`src/rtl/bit_serializer_pkg.sv`:
```
// Shared types and helpers for the bit serializer.
package bit_serializer_pkg;

  typedef enum logic {SER_IDLE, SER_SHIFT} ser_state_t;

  // Bit-counter width for a given word width (clog2, never below 1).
  function automatic int unsigned ser_cnt_w(input int unsigned width);
    return (width < 2) ? 1 : $clog2(width);
  endfunction

endpackage

```
`src/rtl/bit_serializer.sv`:
```
// Parallel-to-serial stage: accepts WIDTH-bit words over valid/ready and
// shifts them out one bit per clock on dout, gapless across word boundaries.
//   clk, reset            : clock, synchronous active-high reset
//   data_in / data_valid  : parallel word and its valid
//   data_ready            : word accepted on this edge when data_valid=1
//   dout / dout_valid     : serial bit and its qualifier (IDLE_BIT when idle)
//   busy                  : a word is being shifted (equals dout_valid)
module bit_serializer
  import bit_serializer_pkg::*;
#(
  parameter int unsigned WIDTH     = 8,
  parameter bit          MSB_FIRST = 1'b1,
  parameter bit          IDLE_BIT  = 1'b0
) (
  input  logic             clk,
  input  logic             reset,
  input  logic [WIDTH-1:0] data_in,
  input  logic             data_valid,
  output logic             data_ready,
  output logic             dout,
  output logic             dout_valid,
  output logic             busy
);

  localparam int unsigned          CNT_W    = ser_cnt_w(WIDTH);
  localparam logic [CNT_W-1:0]     CNT_LAST = CNT_W'(WIDTH - 1);

  ser_state_t       state_q, state_d;
  logic [WIDTH-1:0] shreg_q, shreg_d;
  logic [CNT_W-1:0] cnt_q, cnt_d;
  logic [WIDTH-1:0] shifted;
  logic             last_bit;
  logic             accept;

  always_comb begin
    if (MSB_FIRST) shifted = {shreg_q[WIDTH-2:0], 1'b0};
    else           shifted = {1'b0, shreg_q[WIDTH-1:1]};
  end

  assign last_bit   = (state_q == SER_SHIFT) && (cnt_q == CNT_LAST);
  // Ready on the last-bit cycle lets the next word follow with no bubble.
  assign data_ready = !reset && ((state_q == SER_IDLE) || last_bit);
  assign accept     = data_valid && data_ready;

  always_comb begin
    state_d = state_q;
    shreg_d = shreg_q;
    cnt_d   = cnt_q;
    if (accept) begin
      state_d = SER_SHIFT;
      shreg_d = data_in;
      cnt_d   = '0;
    end else if (state_q == SER_SHIFT) begin
      if (last_bit) begin
        state_d = SER_IDLE;
        cnt_d   = '0;
      end else begin
        shreg_d = shifted;
        cnt_d   = cnt_q + CNT_W'(1);
      end
    end
  end

  always_ff @(posedge clk) begin
    if (reset) begin
      state_q <= SER_IDLE;
      shreg_q <= '0;
      cnt_q   <= '0;
    end else begin
      state_q <= state_d;
      shreg_q <= shreg_d;
      cnt_q   <= cnt_d;
    end
  end

  // dout comes from registered state only; no path from data_in.
  assign busy       = (state_q == SER_SHIFT);
  assign dout_valid = busy;
  assign dout       = busy ? (MSB_FIRST ? shreg_q[WIDTH-1] : shreg_q[0]) : IDLE_BIT;

endmodule

```
`config.mk`:
```
export PLATFORM = asap7
export DESIGN_NAME = bit_serializer
export DESIGN_NICKNAME = d
export VERILOG_FILES = /design/src/rtl/bit_serializer_pkg.sv /design/src/rtl/bit_serializer.sv
export SDC_FILE = /design/constraint.sdc
export NUM_CORES = 1
export LEC_CHECK = 0
export ABC_AREA = 1
export BUFFER_PORTS_ARGS = -buffer_cell BUFx2_ASAP7_75t_R
export CORE_MARGIN = 1
export CORE_UTILIZATION = 41
export CORNER = WC
export DETAILED_ROUTE_END_ITERATION = 16
export HOLD_SLACK_MARGIN = 2.0
export PLACE_DENSITY_LB_ADDON = 0.05
export SLEW_MARGIN = 0
export SYNTH_ARGS = -nofsm -noshare
export SYNTH_HDL_FRONTEND = slang
export SYNTH_SLANG_ARGS = --single-unit
```
`constraint.sdc`:
```
# times in ps, capacitances in fF
create_clock -name clk -period 720 [get_ports clk]
set_clock_uncertainty 10 [all_clocks]
set_input_delay 72 -clock clk [delete_from_list [all_inputs] [get_ports clk]]
set_output_delay 72 -clock clk [all_outputs]
set_load 2 [all_outputs]
```
; ---- Yosys cells after proc, flatten, opt, wreduce, memory -nomap -nowiden
; Index checks and enable logic that the tools add are counted.
; W data, S select, Z words.
[word_totals]
regBits = 12
latchBits = 0
ramBits = 0
rom_bits = 0
out_inout_bits = 4
word_cells = 23
n_memories = 0
[op_classes]
addsub = 1
n_mul = 0
div = 0
n_lt_le_gt_ge = 0
eq_ne = 2
n_shift = 0
mux = 8
bitwise_logic = 1
n_reduce_logical = 8
[op_table]
columns = operator, n
row1 = $mux W8, 3
row2 = $mux W1, 4
row3 = $add A3 B1 Y3 const B, 1
row4 = $eq A3 B3 Y1 const B, 1
row5 = $logic_and A1 B1 Y1, 3
row6 = $mux W3, 1
row7 = $ne A2 B1 Y1 const B, 1
row8 = $reduce_and A2 Y1, 1
row9 = $reduce_bool A2 Y1, 1
row10 = $reduce_or A2 Y1, 1
row11 = $logic_not A1 Y1, 1
row12 = $logic_or A1 B1 Y1, 1
row13 = $not A1 Y1, 1

; ---- Logic depth before layout (Yosys ltp)
; Gate-level depths: netlist of run 1.
[logic_depth]
depth_word = 7
mapped_depth = 5
depth_no_buf = 5

; ---- Least setup slack after synthesis of run 1
; Ideal clock, no wire load.
[synth_timing]
kind = register -> register
start = register cnt_q[0]
end = register shreg_q[0]
setup_ps = 10.9
arrival_time_ps = 319.4
required_ps = 699.1
setup_slack_ps = 379.7
stages_incl_launch_ff = 6
n_path_buf = 0
path_cell_list = DFFHQNx1 NOR2x2 AOI21x1 NOR3x1 NAND2x1 AOI21x1
[synth_via]
elab_chain_len = 7
[synth_lines]
columns = item, line_no
row1 = from (decl), bit_serializer.sv:30  ; logic [CNT_W-1:0] cnt_q, cnt_d;
row2 = from (signal assigned), bit_serializer.sv:72  ; cnt_q <= cnt_d;
row3 = $eq A3 B3 Y1 *, bit_serializer.sv:40  ; assign last_bit = (state_q == SER_SHIFT) && (cnt_q == CNT_LAST);
row4 = $logic_and A1 B1 Y1 *, bit_serializer.sv:40
row5 = $logic_or A1 B1 Y1, bit_serializer.sv:42  ; assign data_ready = !reset && ((state_q == SER_IDLE) || last_bit);
row6 = $logic_and A1 B1 Y1, bit_serializer.sv:42
row7 = $logic_and A1 B1 Y1, bit_serializer.sv:43  ; assign accept = data_valid && data_ready;
row8 = $ne A2 B1 Y1 (no source line) or $reduce_bool A2 Y1 (tied branches), n/a
row9 = $reduce_and A2 Y1 (no source line), n/a
row10 = to (signal assigned), bit_serializer.sv:71  ; shreg_q <= shreg_d;
row11 = to (decl), bit_serializer.sv:29  ; logic [WIDTH-1:0] shreg_q, shreg_d;
; Mark *: on every way between the ends. The rest lies on a longest branch, timed or not.
; A chain may end at the register's enable or synchronous reset.

; ---- Final worst setup path of run 1
[layout_timing]
start = register cnt_q[0]
end = output data_ready
[layout_via]
elab_chain_len = 4
[layout_lines]
columns = item, line_no
row1 = $eq A3 B3 Y1, bit_serializer.sv:40
row2 = $logic_and A1 B1 Y1, bit_serializer.sv:40
row3 = $logic_or A1 B1 Y1, bit_serializer.sv:42
row4 = $logic_and A1 B1 Y1, bit_serializer.sv:42
row5 = to (decl), bit_serializer.sv:19  ; output logic data_ready,
; Every way passes these cells.

==> results of run 1 <==
[cells by family after synthesis]
kind of cell,count (synthesis),share of synthesized area [%]
xor+xnor,2,3.51
simple gates,26,27.3
flops,12,38.3
buf+inv,14,7.34
compound gates,19,23.6
[worst reg2reg max path, stage by stage, from the launching register on]
cell	delay [ps]
DFFHQNx1	101
NOR2x2	30
AOI21x1	71
NOR3x1	98
NAND2x1	40
AOI21x1	19
[layout make-up]
| type | instances | area share (%) |
|---|---|---|
| clock buffer | 3 | 1.95 |
| inverter | 12 | 4.68 |
| multi-input combinational | 47 | 44.3 |
| sequential | 12 | 31.2 |
| tap | 34 | 8.83 |
| timing repair buffer | 14 | 9.09 |
[through the flow]
step                power [uW]  cell area, um^2  hold slack, ps
floorplan                 21.8             9.14            74.5
finish                    30.9             11.2            32.5
global route              31.9             11.2            31.0
CTS                       31.0             11.2            32.9
detailed placement        23.3             11.0            92.5
global placement          23.3             11.0            92.9
[where the power goes]
| group | switching, uW | leakage [uW] | internal [uW] |
|---|---|---|---|
| clock | 4.89 | 0.00283 | 3.35 |
| sequential | 0.465 | 0.0315 | 16.5 |
| combinational | 3.33 | 0.0925 | 2.28 |
[cell usage after synthesis]
master    number  area share, %
NOR2x2         2            3.2
XOR2x2         1            1.8
OR2x4          1            1.3
INVx1         12            5.7
NAND2x1        9            8.6
BUFx2          2            1.6
AOI21x1       17             22
AND2x2         8            7.7
DFFHQNx1      12             38
AO21x1         2            1.9
NOR3x1         1            1.8
NOR2x1         5            4.8
XNOR2x2        1            1.8
[state kept, by name, summed over array words and instances (netlist names)]
signal	flops
shreg_q	8
cnt_q	3
busy	1
[routing by layer]
metal / routed length, um / share of wire, % / up-vias
M7: 0 / 0 / -
M6: 0 / 0 / 0
M5: 5 / 3.8 / 0
M1: - / - / 256
M4: 11 / 8.5 / 9
M3: 52 / 40 / 25
M2: 59 / 45 / 300
[worst paths after layout]
check | from | to | slack [ps]
min reg2reg | shreg_q[2] | shreg_q[2] | 92
max | cnt_q[0] | data_ready | 301
max reg2reg | cnt_q[0] | shreg_q[0] | 349
min | data_in[2] | shreg_q[2] | 33
[layout by cell type (no fill, tap or decap)]
cell type	count
NAND2x1	9
NOR3x1	1
XOR2x2	1
NOR2x1	5
OR2x4	1
AO21x1	2
XNOR2x2	1
AND2x2	8
INVx1	12
NOR2x2	2
BUFx2	17
AOI21x1	17
DFFHQNx1	12
==> flow_summary_export.csv, run 1 <==
group,metric,value,unit
finish,synthToLayoutAreaGrowth,22.8,%
global_routing,grt_usage,4.13,%
finish,post-route-util,52.7,%
global_routing,grt-ovfl-total,0,
placed_design,gp_congestion,0.477,
critical_path,critPathArrivalTime,337,ps
global_routing,grtUsagem2,9.40,%
routing,via_count,590,
routing,ant_nets,0,
cts,htree_levels,1,
cts,max-clock-path-buffers,2,
cts,clkTransAtPathRegs,35,ps
cts,cts_inserted_buffers,3,
routing,first_pass_iters,1,
critical_path,path_delay_family,"flip-flops",
cts,cts_tree,"done",
finish,register_area,3.50,um^2
critical_path,critPathKind,"reg2out",
power,ir_drop,0.791,mV
critical_path,slowest_stage,"DFFHQNx1",
critical_path,end_kind,"output pin",
finish,drive_gt1_share,34.1,%
timing,relSlewSlack,50.1,%
routing,routed_wl,130,um
routing,post_drt_via_cell_ratio,4.84,
critical_path,ff2ff_path_depth,5,
synth,ys_warn_count,1,
synth,syn-instance-count,73,
die,io_pins,15,
timing,worst_slew_pin_slew,160,ps
synth,ys_seq_elements,12,
cts,root_buffer,"BUFx2",
routing,drc,0,
die,die_area,45.2,um^2
critical_path,crit_cells,4,
timing,finalHoldViolCount,0,
die,start_util,42.9,%
die,core-area,21.3,um^2
cts,clock_latency,59,ps
cts,cts.sinks,12,
timing,setup_tns,0,ps
cts,post_cts_resized,0,
finish,fin_nets,101,
power,total_leakage_power,0.127,uW
cts,cts_setup_buffers,0,
timing,period_share,58.1,%
job,drv_cap,0,
critical_path,slowest_delay,101,ps
finish,multi_input_comb_area,4.97,um^2
die,dieHeight,6.72,um
synth,ys_seq_area_share,38.3,%
synth,yosysUniqueCellTypes,13,
synth,syn_nets,84,
critical_path,timing.critical_path.buf_inv,1,
synth,postSynthAreaPerCell,0.125,um^2
critical_path,worstPathRequired,638,ps
placed_design,place_worst_setup_slack,352,ps
worst_hold_path,min_path_cells,3,
synth,syn_area,9.14,um^2
critical_path,startpoint_type,"flop",
timing,maxClockFrequency,2390,MHz
global_routing,grt_busiest_layer,"M2",
global_routing,grt_pass1_vias,573,
finish,diodes,0,
global_routing,use_m4,2.53,%
die,dieWidth,6.72,um
timing,setup_viol,0,
global_routing,grt_first_pass_wirelength,223,um
finish,fin_cells,122,
placed_design,port_buffers,14,
global_routing,m3_usage,6.23,%
cts,cts_hold_buf,0,
power,power.density,2750,nW/um^2
routing,wl_per_cell,1.07,um
placed_design,dp.cells,119,
run_status,status,"finished clean",
timing,fin_crit,419,ps
worst_hold_path,hp-class,"in2reg",
critical_path,cp_common_cell,"NOR2x2",
global_routing,grt_max_degree,14,
critical_path,timing.critical_path.cells,"NOR2x2, AOI21x1, NOR2x2, BUFx2",
routing,drt_iter0_drc,0,
timing,rsz0062_at_grt,"false",
finish,fill_cells,125,
critical_path,crit_fanout,10,
placed_design,hpwl,103,um
die,rows,17,
timing,slew_violations,0,
timing,fin_ws,301,ps
(Power assumes the default switching activity.)
==> run 2: changes to the inputs <==
- clock period: 720 -> 410 ps (I/O delays scaled with it)
==> run 2 against run 1 <==
Count of clock-buffer cells in the layout grew 1. Utilization grew 4.3 points. Hold slack lost 9.6 ps. Global-route usage grew 0.51 points. Final area grew 8.2%. First-iteration DRC count grew 5. Via count grew 5.1%. Die area is the same. Non-clock buffer count grew 11. Highest routed layer unchanged.
==> flow_summary_export.csv, run 2 (same netlist as run 1, synthesis figures left out) <==
group,metric,value,unit
routing,ant_nets,0,
cts,htree_levels,1,
global_routing,grt_pass1_vias,682,
timing,period_share,91.7,%
routing,post_drt_via_cell_ratio,4.63,
timing,setup_tns,0,ps
die,dieWidth,6.72,um
cts,clock_latency,62,ps
routing,drc,0,
timing,setup_viol,0,
timing,rsz0062_at_grt,"false",
global_routing,grt_first_pass_wirelength,251,um
critical_path,crit_fanout,9,
power,total_leakage_power,0.141,uW
global_routing,grt-ovfl-total,0,
finish,top_register,"shreg_q",
timing,fin_ws,33.9,ps
die,rows,17,
timing,worst_slew_pin_slew,150,ps
timing,fin_crit,376,ps
finish,final_cell_mix,"BUFx2, AOI21x1, INVx1, DFFHQNx1, NAND2x1",
routing,drt_iter0_drc,5,
finish,fill_cells,151,
cts,max-clock-path-buffers,2,
cts,clkTransAtPathRegs,41,ps
critical_path,end_kind,"flop",
placed_design,place_worst_setup_slack,56.9,ps
critical_path,slowest_delay,107,ps
cts,cts_tree,"done",
finish,fin_nets,112,
critical_path,worstPathRequired,444,ps
critical_path,slowest_stage,"DFFHQNx1",
worst_hold_path,hp-class,"in2reg",
critical_path,startpoint_type,"flop",
power,ir_drop,1.62,mV
run_status,status,"finished clean",
placed_design,hpwl,108,um
cts,root_buffer,"BUFx2",
timing,worst_hold_slack,22.9,ps
cts,cts_setup_buffers,0,
critical_path,cp_common_cell,"AOI21x1",
timing,relSlewSlack,53.2,%
cts,cts_inserted_buffers,3,
die,core-area,21.3,um^2
critical_path,timing.critical_path.cells,"NOR2x2, AOI21x1, AOI21x1, NAND2x1, AOI21x1, BUFx2",
finish,fin_cells,134,
finish,synthToLayoutAreaGrowth,32.8,%
critical_path,critPathKind,"reg2reg",
routing,first_pass_iters,2,
finish,diodes,0,
critical_path,critPathArrivalTime,410,ps
die,die_area,45.2,um^2
global_routing,grt_max_degree,10,
placed_design,port_buffers,14,
job,drv_cap,0,
placed_design,gp_congestion,0.497,
power,power.density,4960,nW/um^2
timing,maxClockFrequency,2660,MHz
timing,finalHoldViolCount,0,
die,io_pins,15,
die,start_util,42.9,%
routing,routed_wl,141,um
routing,via_count,620,
routing,wl_per_cell,1.05,um
finish,layout_commonest_cell,"BUFx2",
cts,cts.sinks,12,
power,p_total,60.2,uW
die,dieHeight,6.72,um
finish,largest_reg_flops,8,
timing,slew_violations,0,
global_routing,grt_usage,4.64,%
placed_design,dp.cells,121,
finish,drive_gt1_share,42.0,%
run 2: through the flow:
stage                     area [um^2]  util [%]
after floorplan                  9.14         -
after global placement           11.2      52.3
after detailed placement         11.2      52.3
after CTS                        12.1      57.0
after global routing             12.1      57.0
final                            12.1      57.0
run 2: area by class of cell:
cell class | instances | area (um^2) | share of cell area, %
multi-input combinational | 47 | 4.97 | 40.9
sequential | 12 | 3.50 | 28.8
timing repair buffer | 25 | 1.82 | 15.0
tap | 34 | 0.991 | 8.16
inverter | 12 | 0.525 | 4.32
clock buffer | 4 | 0.335 | 2.76
run 2: path summary, 6_finish.rpt:
kind / start / to / slack [ps] / cells after the start
setup / recovery: cnt_q[0] / shreg_q[1] / 34 / 6
hold / removal: data_in[2] / shreg_q[2] / 23 / 4
setup reg to reg: cnt_q[0] / shreg_q[1] / 34 / 6
hold reg to reg: shreg_q[2] / shreg_q[2] / 92 / 3
run 2: power breakdown:
part	total (uW)	leakage, uW	switching (uW)	internal [uW]
clock	19.2	0.00471	9.94	9.30
combinational	11.3	0.104	6.13	5.02
sequential	29.7	0.0315	0.814	28.9
run 2: metal layers:
metal	share of wire [%]	vias to the layer above	track usage, %	wire length, um
M1	-	278	-	-
M2	39	308	9.00	55
M3	43	21	8.06	60
M4	8.5	13	2.43	12
M5	8.5	0	3.68	12
M6	0	0	0	0
M7	0	-	0	0
run 2: timing repair:
| item | CTS | global route |
|---|---|---|
| hold buffers | 9 | 0 |
| hold endpoints to repair | 8 | 0 |
| resized for setup | 0 | 0 |
run 2: critical path, delay by kind of cell (launching register included):
kind            cells  cell delay [ps]
buf+inv             1               30
compound gates      3              152
flops               1              107
simple gates        2               57
